**src/rtl/bomb_pkg.sv**
```systemverilog
// Shared encodings for the bomb game: controller state values and wire-cut result codes.
// The display muxes import this package as well, so encodings change in one place only.
package bomb_pkg;

    typedef enum logic [1:0] {
        ST_HOME     = 2'd0,
        ST_ARMED    = 2'd1,
        ST_DEFUSED  = 2'd2,
        ST_EXPLODED = 2'd3
    } bomb_state_t;

    localparam logic [2:0] CUT_DEFUSE = 3'b101;
    localparam logic [2:0] CUT_WRONG  = 3'b111;
    localparam int         ELAPSED_W  = 16;

    function automatic logic is_terminal(input bomb_state_t s);
        return (s == ST_DEFUSED) || (s == ST_EXPLODED);
    endfunction

endpackage

```
**src/rtl/flash_seq.sv**
```systemverilog
// Post-game blink sequencer: starts high, toggles every BLINK_MS ticks for FLASH_CYCLES
// half-periods, then settles on steady_level.
module flash_seq #(
    parameter int BLINK_MS     = 250,
    parameter int FLASH_CYCLES = 10
) (
    input  logic clk,
    input  logic reset,
    input  logic start,
    input  logic tick,
    input  logic steady_level,
    output logic flash
);

    localparam int TICK_W = $clog2(BLINK_MS + 1);
    localparam int HALF_W = $clog2(FLASH_CYCLES + 1);
    localparam logic [TICK_W-1:0] TICK_LAST = TICK_W'(BLINK_MS - 1);
    localparam logic [HALF_W-1:0] HALF_LAST = HALF_W'(FLASH_CYCLES - 1);
    localparam logic [HALF_W-1:0] HALF_DONE = HALF_W'(FLASH_CYCLES);

    logic [TICK_W-1:0] tick_cnt;
    logic [HALF_W-1:0] half_cnt;
    logic              active;
    logic              running;

    assign running = active && (half_cnt != HALF_DONE);

    always_ff @(posedge clk) begin
        if (reset) begin
            flash    <= 1'b0;
            tick_cnt <= '0;
            half_cnt <= '0;
            active   <= 1'b0;
        end else if (start) begin
            // A tick landing on the entry cycle already belongs to the first half-period.
            flash    <= 1'b1;
            tick_cnt <= TICK_W'(tick);
            half_cnt <= '0;
            active   <= 1'b1;
        end else if (running && tick) begin
            if (tick_cnt == TICK_LAST) begin
                tick_cnt <= '0;
                half_cnt <= half_cnt + HALF_W'(1);
                flash    <= (half_cnt == HALF_LAST) ? steady_level : ~flash;
            end else begin
                tick_cnt <= tick_cnt + TICK_W'(1);
            end
        end
    end

endmodule

```
**src/rtl/bomb_state_ctrl.sv**
```systemverilog
// Top-level game controller: HOME / ARMED / DEFUSED / EXPLODED sequencing, terminal strobes,
// saturating time-in-play counter and the end-of-game flash.
module bomb_state_ctrl
    import bomb_pkg::*;
#(
    parameter int BLINK_MS     = 250,
    parameter int FLASH_CYCLES = 10
) (
    input  logic                 clk,
    input  logic                 reset,
    input  logic                 arm,
    input  logic                 tick_1khz,
    input  logic [2:0]           wire_cut,
    input  logic                 times_up,
    output logic [1:0]           state,
    output logic                 game_reset,
    output logic                 defuse_pulse,
    output logic                 explode_pulse,
    output logic                 flash,
    output logic [ELAPSED_W-1:0] elapsed_ms
);

    function automatic logic [ELAPSED_W-1:0] sat_inc(input logic [ELAPSED_W-1:0] v);
        return (v == '1) ? v : v + ELAPSED_W'(1);
    endfunction

    logic        arm_p0, tick_p0, times_up_p0;
    logic [2:0]  cut_p0;
    bomb_state_t state_q, state_d;
    logic        def_entry, exp_entry;
    logic        seq_flash;

    // Stage p0: every input is registered once; all decisions below use these copies.
    always_ff @(posedge clk) begin
        if (reset) begin
            arm_p0      <= 1'b0;
            tick_p0     <= 1'b0;
            times_up_p0 <= 1'b0;
            cut_p0      <= '0;
        end else begin
            arm_p0      <= arm;
            tick_p0     <= tick_1khz;
            times_up_p0 <= times_up;
            cut_p0      <= wire_cut;
        end
    end

    // Stage p1: state register plus the terminal strobes that coincide with it.
    always_ff @(posedge clk) begin
        if (reset) begin
            state_q       <= ST_HOME;
            defuse_pulse  <= 1'b0;
            explode_pulse <= 1'b0;
        end else begin
            state_q       <= state_d;
            defuse_pulse  <= def_entry;
            explode_pulse <= exp_entry;
        end
    end

    always_comb begin
        state_d = state_q;
        if (!arm_p0) begin
            state_d = ST_HOME;
        end else begin
            unique case (state_q)
                ST_HOME:
                    if (cut_p0 != CUT_DEFUSE && cut_p0 != CUT_WRONG && !times_up_p0)
                        state_d = ST_ARMED;
                ST_ARMED:
                    if (cut_p0 == CUT_DEFUSE)
                        state_d = ST_DEFUSED;
                    else if (cut_p0 == CUT_WRONG || times_up_p0)
                        state_d = ST_EXPLODED;
                default: state_d = state_q;
            endcase
        end
    end

    always_comb begin
        state      = state_q;
        game_reset = (state_q == ST_HOME);
        def_entry  = (state_d == ST_DEFUSED)  && (state_q != ST_DEFUSED);
        exp_entry  = (state_d == ST_EXPLODED) && (state_q != ST_EXPLODED);
        flash      = is_terminal(state_q) ? seq_flash : 1'b0;
    end

    // Counts only in ARMED; the entry cycle's tick belongs to ARMED, terminal states freeze it.
    always_ff @(posedge clk) begin
        if (reset) begin
            elapsed_ms <= '0;
        end else if (state_d == ST_ARMED) begin
            if (state_q != ST_ARMED)
                elapsed_ms <= ELAPSED_W'(tick_p0);
            else if (tick_p0)
                elapsed_ms <= sat_inc(elapsed_ms);
        end else if (state_d == ST_HOME) begin
            elapsed_ms <= '0;
        end
    end

    flash_seq #(
        .BLINK_MS    (BLINK_MS),
        .FLASH_CYCLES(FLASH_CYCLES)
    ) u_flash_seq (
        .clk         (clk),
        .reset       (reset),
        .start       (def_entry || exp_entry),
        .tick        (tick_p0),
        .steady_level(state_q == ST_DEFUSED),
        .flash       (seq_flash)
    );

endmodule

```
**config.mk**
```make
export PLATFORM = ihp-sg13g2
export DESIGN_NAME = bomb_state_ctrl
export DESIGN_NICKNAME = d
export VERILOG_FILES = /design/src/rtl/bomb_pkg.sv /design/src/rtl/flash_seq.sv /design/src/rtl/bomb_state_ctrl.sv
export SDC_FILE = /design/constraint.sdc
export NUM_CORES = 1
export LEC_CHECK = 0
export BUFFER_PORTS_ARGS = -buffer_cell sg13g2_buf_2
export CAP_MARGIN = 20
export CORE_ASPECT_RATIO = 1.4
export CORE_MARGIN = 24
export CORE_UTILIZATION = 57
export DETAILED_ROUTE_END_ITERATION = 8
export GPL_ROUTABILITY_DRIVEN = 0
export PLACE_DENSITY = 0.81
export SETUP_SLACK_MARGIN = 0.4
export SYNTH_ARGS = -nofsm -noshare
export SYNTH_HDL_FRONTEND = slang
export SYNTH_SLANG_ARGS = --single-unit
export TNS_END_PERCENT = 50
```
**constraint.sdc**
```tcl
create_clock -name clk -period 1.5 [get_ports clk]
set_input_delay 0.3 -clock clk [delete_from_list [all_inputs] [get_ports clk]]
set_output_delay 0.3 -clock clk [all_outputs]
set_load 0.01 [all_outputs]
```
**Word-level counts from Yosys, hierarchy flattened**

Cells that the tools add are included.

- $add $sub $neg: 3
- Reductions and logical operators: 19
- Multiplexer cells: 18
- Bitwise operators: 1
- Equal/unequal tests: 19

Operator list:

| operator | number |
|---|---|
| 2-to-1 mux 16 bit | 5 |
| adder 16 x 1 -> 16 bit (second input constant) | 1 |
| == test 16 bit (second input constant) | 1 |
| != test 3 bit (second input constant) | 3 |
| adder 8 x 1 -> 8 bit (second input constant) | 1 |
| == test 2 bit (second input constant) | 4 |
| == test 8 bit (second input constant) | 1 |
| 2-to-1 mux 2 bit | 4 |
| 2-to-1 mux 8 bit | 1 |
| 2-to-1 mux 1 bit | 7 |
| == test 3 bit (second input constant) | 2 |
| logical AND 1 bit | 6 |
| nonzero test 2 bit | 3 |
| adder 4 x 1 -> 4 bit (second input constant) | 1 |
| == test 2 x 1 -> 1 bit (second input constant) | 2 |
| == test 4 bit (second input constant) | 1 |
| zero test 2 bit | 2 |
| != test 2 bit (second input constant) | 2 |
| != test 4 bit (second input constant) | 1 |
| one-hot mux 2 bit (2 select lines) | 1 |
| AND reduction 2 bit | 2 |
| logical OR 1 bit | 3 |
| != test 3 x 2 -> 1 bit (second input constant) | 1 |
| AND reduction 3 bit | 1 |
| 4 further kinds | 4 |

- Output and inout port bits: 22
- Input port bits: 8
- Word-level logic and storage cells: 73
- Register bits after elaboration: 40

**Logic depth before layout (Yosys ltp)**

Gate-level depths: netlist (run 1).

- Word-level depth: 11
- Gate-level depth with buffers: 7
- Gate-level depth less buffers: 6

**Hierarchy**

Synthesis (run 1) repeated with hierarchy kept, for this count alone.

- Cell total of the unflattened synthesis: 269
- Area, all modules: 4147.5 um2

Modules (own cells, without submodules):

| module | cells an instance | seq. area each (um2) | area an instance (um2) | times used |
|---|---|---|---|---|
| bomb_state_ctrl | 176 | 1273.7 | 2659.6 | 1 |
| flash_seq | 93 | 685.8 | 1487.8 | 1 |

**Least setup slack after synthesis (run 1)**

Ideal clock, no wire load.

- Path kind: flip-flop to flip-flop
- From: reg elapsed_ms[2]
- To: reg elapsed_ms[12]
- Arrival: 1.055 ns
- Path slack: 0.326 ns
- Buffers on the path: 0
- Library setup time: 0.118 ns
- Clock period less this slack: 1.174 ns
- Required time: 1.382 ns
- Cell stages (with the launch flop): 6
- Path through: dfrbpq_1 and4_2 nand4_1 nor4_2 and2_1 mux2_1

- Longest elaborated chain between the ends: 5
- Elaborated cells on any way between the ends: 8
- Those cells by class: add/sub (1); eq/ne (2); mux (4); reduce/logical (1)

RTL lines:

| what | line | text |
|---|---|---|
| start, declared | bomb_state_ctrl.sv:20 | `output logic [ELAPSED_W-1:0] elapsed_ms` |
| start signal, assigned | bomb_state_ctrl.sv:94 | `elapsed_ms <= ELAPSED_W'(tick_p0);` |
| start signal, assigned | bomb_state_ctrl.sv:96 | `elapsed_ms <= sat_inc(elapsed_ms);` |
| adder 16 x 1 -> 16 bit | bomb_state_ctrl.sv:24 | `return (v == '1) ? v : v + ELAPSED_W'(1);` |
| 2-to-1 mux 16 bit | bomb_state_ctrl.sv:24 |  |
| 2-to-1 mux 16 bit | bomb_state_ctrl.sv:95 | `else if (tick_p0)` |
| 2-to-1 mux 16 bit | bomb_state_ctrl.sv:93 | `if (state_q != ST_ARMED)` |
| 2-to-1 mux 16 bit | bomb_state_ctrl.sv:92 | `end else if (state_d == ST_ARMED) begin` |

Several ways; a longest one is shown, not always the timed one. The select of a mux whose other input is x is not followed.
A chain may end at the register's enable or synchronous reset.

**Final worst setup path (run 1)**

- From: reg u_flash_seq.tick_cnt[4]
- To: reg u_flash_seq.half_cnt[3]

- Longest elaborated chain between the ends: 2

RTL lines:

| what | line | text |
|---|---|---|
| start, declared | flash_seq.sv:21 | `logic [TICK_W-1:0] tick_cnt;` |
| start signal, assigned | flash_seq.sv:37 | `tick_cnt <= TICK_W'(tick);` |
| start signal, assigned | flash_seq.sv:46 | `tick_cnt <= tick_cnt + TICK_W'(1);` |
| == test 8 bit | flash_seq.sv:41 | `if (tick_cnt == TICK_LAST) begin` |
| AND reduction 2 bit (no line) | n/a |  |
| end signal, assigned | flash_seq.sv:43 | `half_cnt <= half_cnt + HALF_W'(1);` |
| end, declared | flash_seq.sv:22 | `logic [HALF_W-1:0] half_cnt;` |

No other way between the ends.

==> parameters.txt, run 1 <==
Parameter                              Value

Yosys
  Ys Warns    1
  Sequential element share of the synthesized area    0.500
  Yosys reg bits    40
  Syn Inst Count    240
  Combined area of all synthesized cells    3920 um2
  Share of the synthesized area in the top cell type    0.500
  Compound-Gate Fraction of Synth Area    0.133
  Cell with the most instances after synthesis    dfrbpq_1
  Number of distinct library cells after synthesis    32
  Post-synthesis cell type with the largest combined area    dfrbpq_1
  Xor and xnor area share after synthesis    0.0333
  Average size of a mapped cell    ~16 um2
  Share of synthesized cell area in and, or, nand and nor gates    0.281
  Multiplexer share of the synthesized area    0.0185
  Most used flip-flop cell after synthesis    dfrbpq_1
  Ranking of synthesized cells by instance count    dfrbpq_1, o21ai_1, nor2_1
  Most area-consuming cells after synthesis    dfrbpq_1, o21ai_1, a21oi_1
  Dominant combinational cell family by area after synthesis    simple AND/OR/NAND/NOR gates

Critical path
  Critical Path End    u_flash_seq.half_cnt[3]$_SDFFE_PP0P_
  Critical Path Sink Type    flop
  Endpoint of the lowest-slack register-to-register path    u_flash_seq.half_cnt[3]$_SDFFE_PP0P_
  Crit. Startpoint    u_flash_seq.tick_cnt[4]$_SDFFE_PP0P_
  Worst Setup Path Type    flop to flop
  Launching element type of the critical path    flop
  Register-to-register setup slack    approximately 320 ps
  Peak fanout along the critical path    3
  Worst Reg-to-Reg Cells    6
  Arrival time at the worst endpoint    1280 ps
  Reg-to-Reg Start    u_flash_seq.tick_cnt[4]$_SDFFE_PP0P_
  Required time worst endpoint    1600 ps

Detailed routing
  Vias after detailed routing    2100
  Antenna-violating nets left    0
  Routed vias/inst    around 5.7
  Wire length on Metal2    4700 um
  Mean routed wirelength per cell    21.5 um
  Routed wire length    7890 um
  Metal4 layer wire length in the routed design    about 490 um
  DRC violation count after routing    0
  Initial DRT Pass Iterations    4
  WL Metal3    about 2700 um
  Number of design-rule violations left by the first detailed-router iteration    192

Finish
  Inserted Diodes    0
  Non-filler cells in the finished layout    367
  Register area    1980 um2
  Share of post-route cells with drive strength above 1    0.237
  Final #Nets    370
  Final core utilization    0.768
  Layout overhead on the synthesized area    29.8%
  Area occupied by multi-input gates    1890 um2
  Fill cell count    about 300

STA
  Part of the cycle the worst path needs    0.786
  Achievable frequency    848 MHz
  Final count of negative-setup-slack endpoints    0
  Max-slew violation total from the final report    0
  Final clock skew    5.99 ps
  Count of final hold-check violations    0
  Slew HR    0.919
  Shortest clock period the worst path allows after layout    roughly 1200 ps
  Setup repair after global routing missed its margin    yes
  Final Worst Setup Slack    321 ps
  Number of max-fanout violations in the final report    0
  Slew of the pin with the lowest slew margin    202 ps
  Setup TNS Final    0 ps

Die
  Well tap count    0
  Placement Rows    25
  Die boundary width    118 um
  Starting density of the core    0.592
  Die height    146 um
  Area of the die    17300 um2
  Total I/O pin count    30
  Core area    6620 um2

Clock tree
  Clock Pin Slew Worst Setup and Hold Paths    40 ps
  Clock insertion delay at the later pin of the skew report    230 ps
  Depth of the CTS H-tree    3
  CTS tree    built
  Sinks on the clock net    40
  Maximum root-to-sink buffer count    2
  Clock root buffer master    buf_4
  Clock buffer count from CTS    9

Power and ir drop
  IR Drop Worst-Case VDD    3.88 mV
  Pwr dens    401 nW/um2
  Leak pwr    between 100 and 150 nW

Global route
  Grt ovf    0
  Metal4 routing resource usage after global routing    0.00217
  Metal3 track demand over resource in global routing    0.0788
  GRT Max-Usage Layer    Metal2
  Largest net degree at the start of global routing    9
  GR Metal2 Demand/Resource    0.184
  Overall routing resource usage    0.0630
  Initial antenna violation count    0
  Number of global-route vias before repair    1940
  First-pass GRT wire length    12100 um

Flow run
  Reported max-cap violation count    0

Placed design
  Placed Instances    312
  Worst slack at placement    184 ps
  HPWL reported at the end of detailed placement    ~5400 um
  Number of input and output port buffers inserted    29

Worst hold path
  Min-delay worst type    primary input to flop

Run status
  Run status    complete, no violations
cell families after synthesis:
family | count (synthesis)
xor+xnor | 9
compound gates | 53
simple gates | 115
mux | 4
other cells | 1
flops | 40
buf+inv | 18
layout by cell type, fill, tap and decap left out, types with 2 or more instances in the layout:
cell,Yosys,final
nand2b_1,5,4
dfrbpq_2,0,13
mux2_1,4,4
nor3_1,7,6
nor2_1,20,17
nand3_1,14,14
a21o_1,6,6
or3_1,5,5
buf_2,1,37
xnor2_1,5,5
nand4_1,10,10
a21oi_1,18,13
tiehi,1,40
and3_1,3,2
nor4_2,3,4
buf_4,2,14
and2_1,9,9
dfrbpq_1,40,27
a21oi_2,1,6
nor2_2,0,3
nor4_1,3,2
o21ai_1,22,22
buf_1,3,43
nor2b_1,10,10
inv_1,12,11
xor2_1,4,4
nand2_1,19,18
nor3_2,3,4
a22oi_1,5,5
area by class of cell:
type                       instances  share of cell area
multi-input combinational        181               0.372
clock buffer                      16              0.0357
timing repair buffer              78               0.132
sequential                        40               0.390
tie                               40              0.0571
inverter                          12              0.0132
worst max-delay path, stage by stage (launching register included):
cell	delay, ps
dfrbpq_2	200
nand4_1	160
nor4_2	190
nand3_1	160
buf_2	130
or3_1	140
a21oi_1	70
layer usage:
layer,share of wire,vias up
Metal1,-,1097
Metal2,0.60,905
Metal3,0.34,96
Metal4,0.062,2
Metal5,0.0025,-
state kept, by name, indices dropped and copies added (netlist names):
signal                cells
defuse_pulse              1
elapsed_ms               16
arm_p0                    1
u_flash_seq.active        1
cut_p0                    3
tick_p0                   1
times_up_p0               1
u_flash_seq.tick_cnt      8
u_flash_seq.half_cnt      4
state                     2
explode_pulse             1
u_flash_seq.flash         1
per-stage QoR:
step                      hold WS, ps  instance area [um2]  power (W)
after floorplan                   255                 4210    0.00151
after global placement            272                 4490    0.00153
after detailed placement          278                 4490    0.00154
after CTS                         211                 4930    0.00204
after global routing              192                 5090    0.00211
final                             222                 5090    0.00204
how the worst min path moves through the flow:
stage | start | to | cells after the start
after detailed placement | cut_p0[1]$_SDFF_PP0_ | defuse_pulse$_SDFF_PP0_ | 1
after global routing | wire_cut[2] | cut_p0[2]$_SDFF_PP0_ | 2
after global placement | cut_p0[1]$_SDFF_PP0_ | defuse_pulse$_SDFF_PP0_ | 1
final | wire_cut[2] | cut_p0[2]$_SDFF_PP0_ | 2
after CTS | wire_cut[2] | cut_p0[2]$_SDFF_PP0_ | 2
after floorplan | cut_p0[1]$_SDFF_PP0_ | defuse_pulse$_SDFF_PP0_ | 1
where the power goes:
part           switching [W]  internal [W]
Clock               0.000242      0.000272
Combinational      0.0000401     0.0000217
Sequential        0.00000738       0.00146
Total               0.000289       0.00175
what timing repair did:
action	in CTS	in global routing
gates resized for setup	13	15
setup buffers	25	14
hold buffers	0	0
endpoints found under the setup margin	26	29
pin swaps	17	17
Power figures use the tool's default switching activity.
==> run 2: changes to the inputs <==
==> constraint.sdc (replaced) <==
create_clock -name clk -period 1.2 [get_ports clk]
set_input_delay 0.24 -clock clk [delete_from_list [all_inputs] [get_ports clk]]
set_output_delay 0.24 -clock clk [all_outputs]
set_load 0.01 [all_outputs]
==> run 2 against run 1 <==
Against the previous run: wire length increased by 8.7%; maximum frequency decreased by 1.6%; final area increased by 11%; register-to-register slack got worse by 320 ps; clock skew decreased by 0.84 ps; first-iteration DRC count increased by 34%; non-clock buffer count increased by 14; global-route usage about the same; final cell count increased by 3.5%; critical path type unchanged; largest cell class unchanged; largest power group unchanged; highest routed layer is now Metal4.
==> parameters.txt, run 2 (synthesized netlist as in run 1, its figures left out) <==
Parameter                              Value

Run status
  Run status    complete, no violations

Worst hold path
  Hold Crit Start    wire_cut[2]
  Min-delay worst type    primary input to flop

Detailed routing
  Vias after detailed routing    2178
  Routed vias/inst    5.73
  DRC violation count after routing    0
  Routed wire length    8580 um
  Initial DRT Pass Iterations    4
  Mean routed wirelength per cell    between 20 and 25 um
  Antenna-violating nets left    0
  Number of design-rule violations left by the first detailed-router iteration    257

Placed design
  HPWL reported at the end of detailed placement    about 5500 um
  Number of input and output port buffers inserted    29
  Worst slack at placement    -33.8 ps

Global route
  Initial antenna violation count    0
  Grt ovf    0
  First-pass GRT wire length    between 10000 and 15000 um
  Overall routing resource usage    0.0628
  Largest net degree at the start of global routing    9
  Number of global-route vias before repair    1972

Die
  Well tap count    0
  Total I/O pin count    30
  Die boundary width    118 um
  Placement Rows    25
  Starting density of the core    0.592
  Die height    around 150 um
  Core area    between 6000 and 7000 um2
  Area of the die    17300 um2

STA
  Number of max-fanout violations in the final report    0
  Slew of the pin with the lowest slew margin    212 ps
  Setup repair after global routing missed its margin    yes
  Final Worst Setup Slack    2.78 ps
  Final count of negative-setup-slack endpoints    0
  Max-slew violation total from the final report    0
  Setup TNS Final    0 ps
  Achievable frequency    835 MHz
  Shortest clock period the worst path allows after layout    1200 ps
  Slew HR    0.915
  Count of final hold-check violations    0
  Final clock skew    5.15 ps
  Worst-case hold slack    166 ps
  Part of the cycle the worst path needs    0.998

Power and ir drop
  Overall Power    0.00257 W
  IR Drop Worst-Case VDD    3.36 mV
  Leak pwr    ~110 nW
  Pwr dens    roughly 460 nW/um2

Critical path
  CP max-delay cell    nor4_2
  Worst Setup Path Type    flop to flop
  Crit. Startpoint    u_flash_seq.tick_cnt[6]$_SDFFE_PP0P_
  Required time worst endpoint    1310 ps
  Max incr delay on CP    210 ps
  Critical Path Sink Type    flop
  Launching element type of the critical path    flop
  Arrival time at the worst endpoint    1300 ps
  Sequence of cells on the critical path    nand4_1 > nor4_2 > nand4_1 > buf_1 > o21ai_1 > a21oi_1
  Reg-to-Reg Start    u_flash_seq.tick_cnt[6]$_SDFFE_PP0P_
  Most common cell type on the critical path    nand4_1
  Peak fanout along the critical path    3
  Register-to-register setup slack    approximately 2.8 ps

Clock tree
  Sinks on the clock net    40
  Clock root buffer master    buf_4
  Number of buffers added to fix hold violations after cts    0
  CTS tree    built
  Maximum root-to-sink buffer count    2
  Depth of the CTS H-tree    3
  Clock insertion delay at the later pin of the skew report    230 ps
  Clock buffer count from CTS    9
  Clock Pin Slew Worst Setup and Hold Paths    40 ps

Flow run
  Reported max-cap violation count    0

Finish
  Register with the most flip-flops    elapsed_ms
  Layout overhead on the synthesized area    43.7%
  Share of post-route cells with drive strength above 1    0.324
  Inserted Diodes    0
  Most common library cell in the layout ignoring fill and taps    buf_1
  Flip-flop count of the largest register after layout    16
  Largest registers    elapsed_ms x16, u_flash_seq.tick_cnt x8, u_flash_seq.half_cnt x4
  Most used cells in the layout excluding fill and tap cells    buf_1, tiehi, buf_2
  Fill cell count    232
  Final #Nets    384
  Final core utilization    0.850
==> run 2: cell count changes in the layout (fill, tap and decap cells not counted), sizes merged <==
cell / previous run / this run
buf: 94 / 107
==> run 2: critical path, delay by kind of cell (launching register included) <==
kind	cells	cell delay, ps
buf+inv	1	120
compound gates	2	170
flops	1	190
simple gates	3	590
==> run 2: where the power goes <==
group | internal [W] | switching [W] | total [W]
sequential | 0.00182 | 0.00000929 | 0.00183
clock | 0.000331 | 0.000307 | 0.000638
combinational | 0.0000397 | 0.0000559 | 0.0000956
total | 0.00219 | 0.000372 | 0.00257
==> run 2: area by class of cell <==
class                      instances  area, um2  share of cell area
clock buffer                      15        174              0.0309
inverter                          12       70.8              0.0126
multi-input combinational        181       1950               0.347
sequential                        40       2000               0.356
tie                               40        290              0.0516
timing repair buffer              92       1140               0.202
==> run 2: worst paths after layout <==
path                                          end  cells after the start
min                          cut_p0[2]$_SDFF_PP0_                      2
max reg2reg  u_flash_seq.half_cnt[2]$_SDFFE_PP0P_                      6
min reg2reg               defuse_pulse$_SDFF_PP0_                      1
max          u_flash_seq.half_cnt[2]$_SDFFE_PP0P_                      6
==> run 2: layer usage <==
| layer | vias to the layer above | part of all wire | wire length (um) | GRT usage |
|---|---|---|---|---|
| Metal5 | - | 0 | 0 | 0 |
| Metal2 | 954 | 0.60 | 5120 | 0.189 |
| Metal4 | 0 | 0.067 | 572 | 0.000271 |
| Metal1 | 1118 | - | - | - |
| Metal3 | 106 | 0.34 | 2880 | 0.0756 |
==> run 2: per-stage QoR <==
step / instance area, um2 / std cells
floorplan: 4250 / 279
global placement: 4640 / 329
detailed placement: 4640 / 329
CTS: 5030 / 363
global route: 5630 / 380
finish: 5630 / 380
==> run 2: what timing repair did <==
| action | CTS | global route |
|---|---|---|
| resized for setup | 16 | 72 |
| cloned | 0 | 0 |
| setup buffers | 19 | 17 |
| pin swaps | 25 | 32 |
| setup endpoints to repair | 42 | 52 |
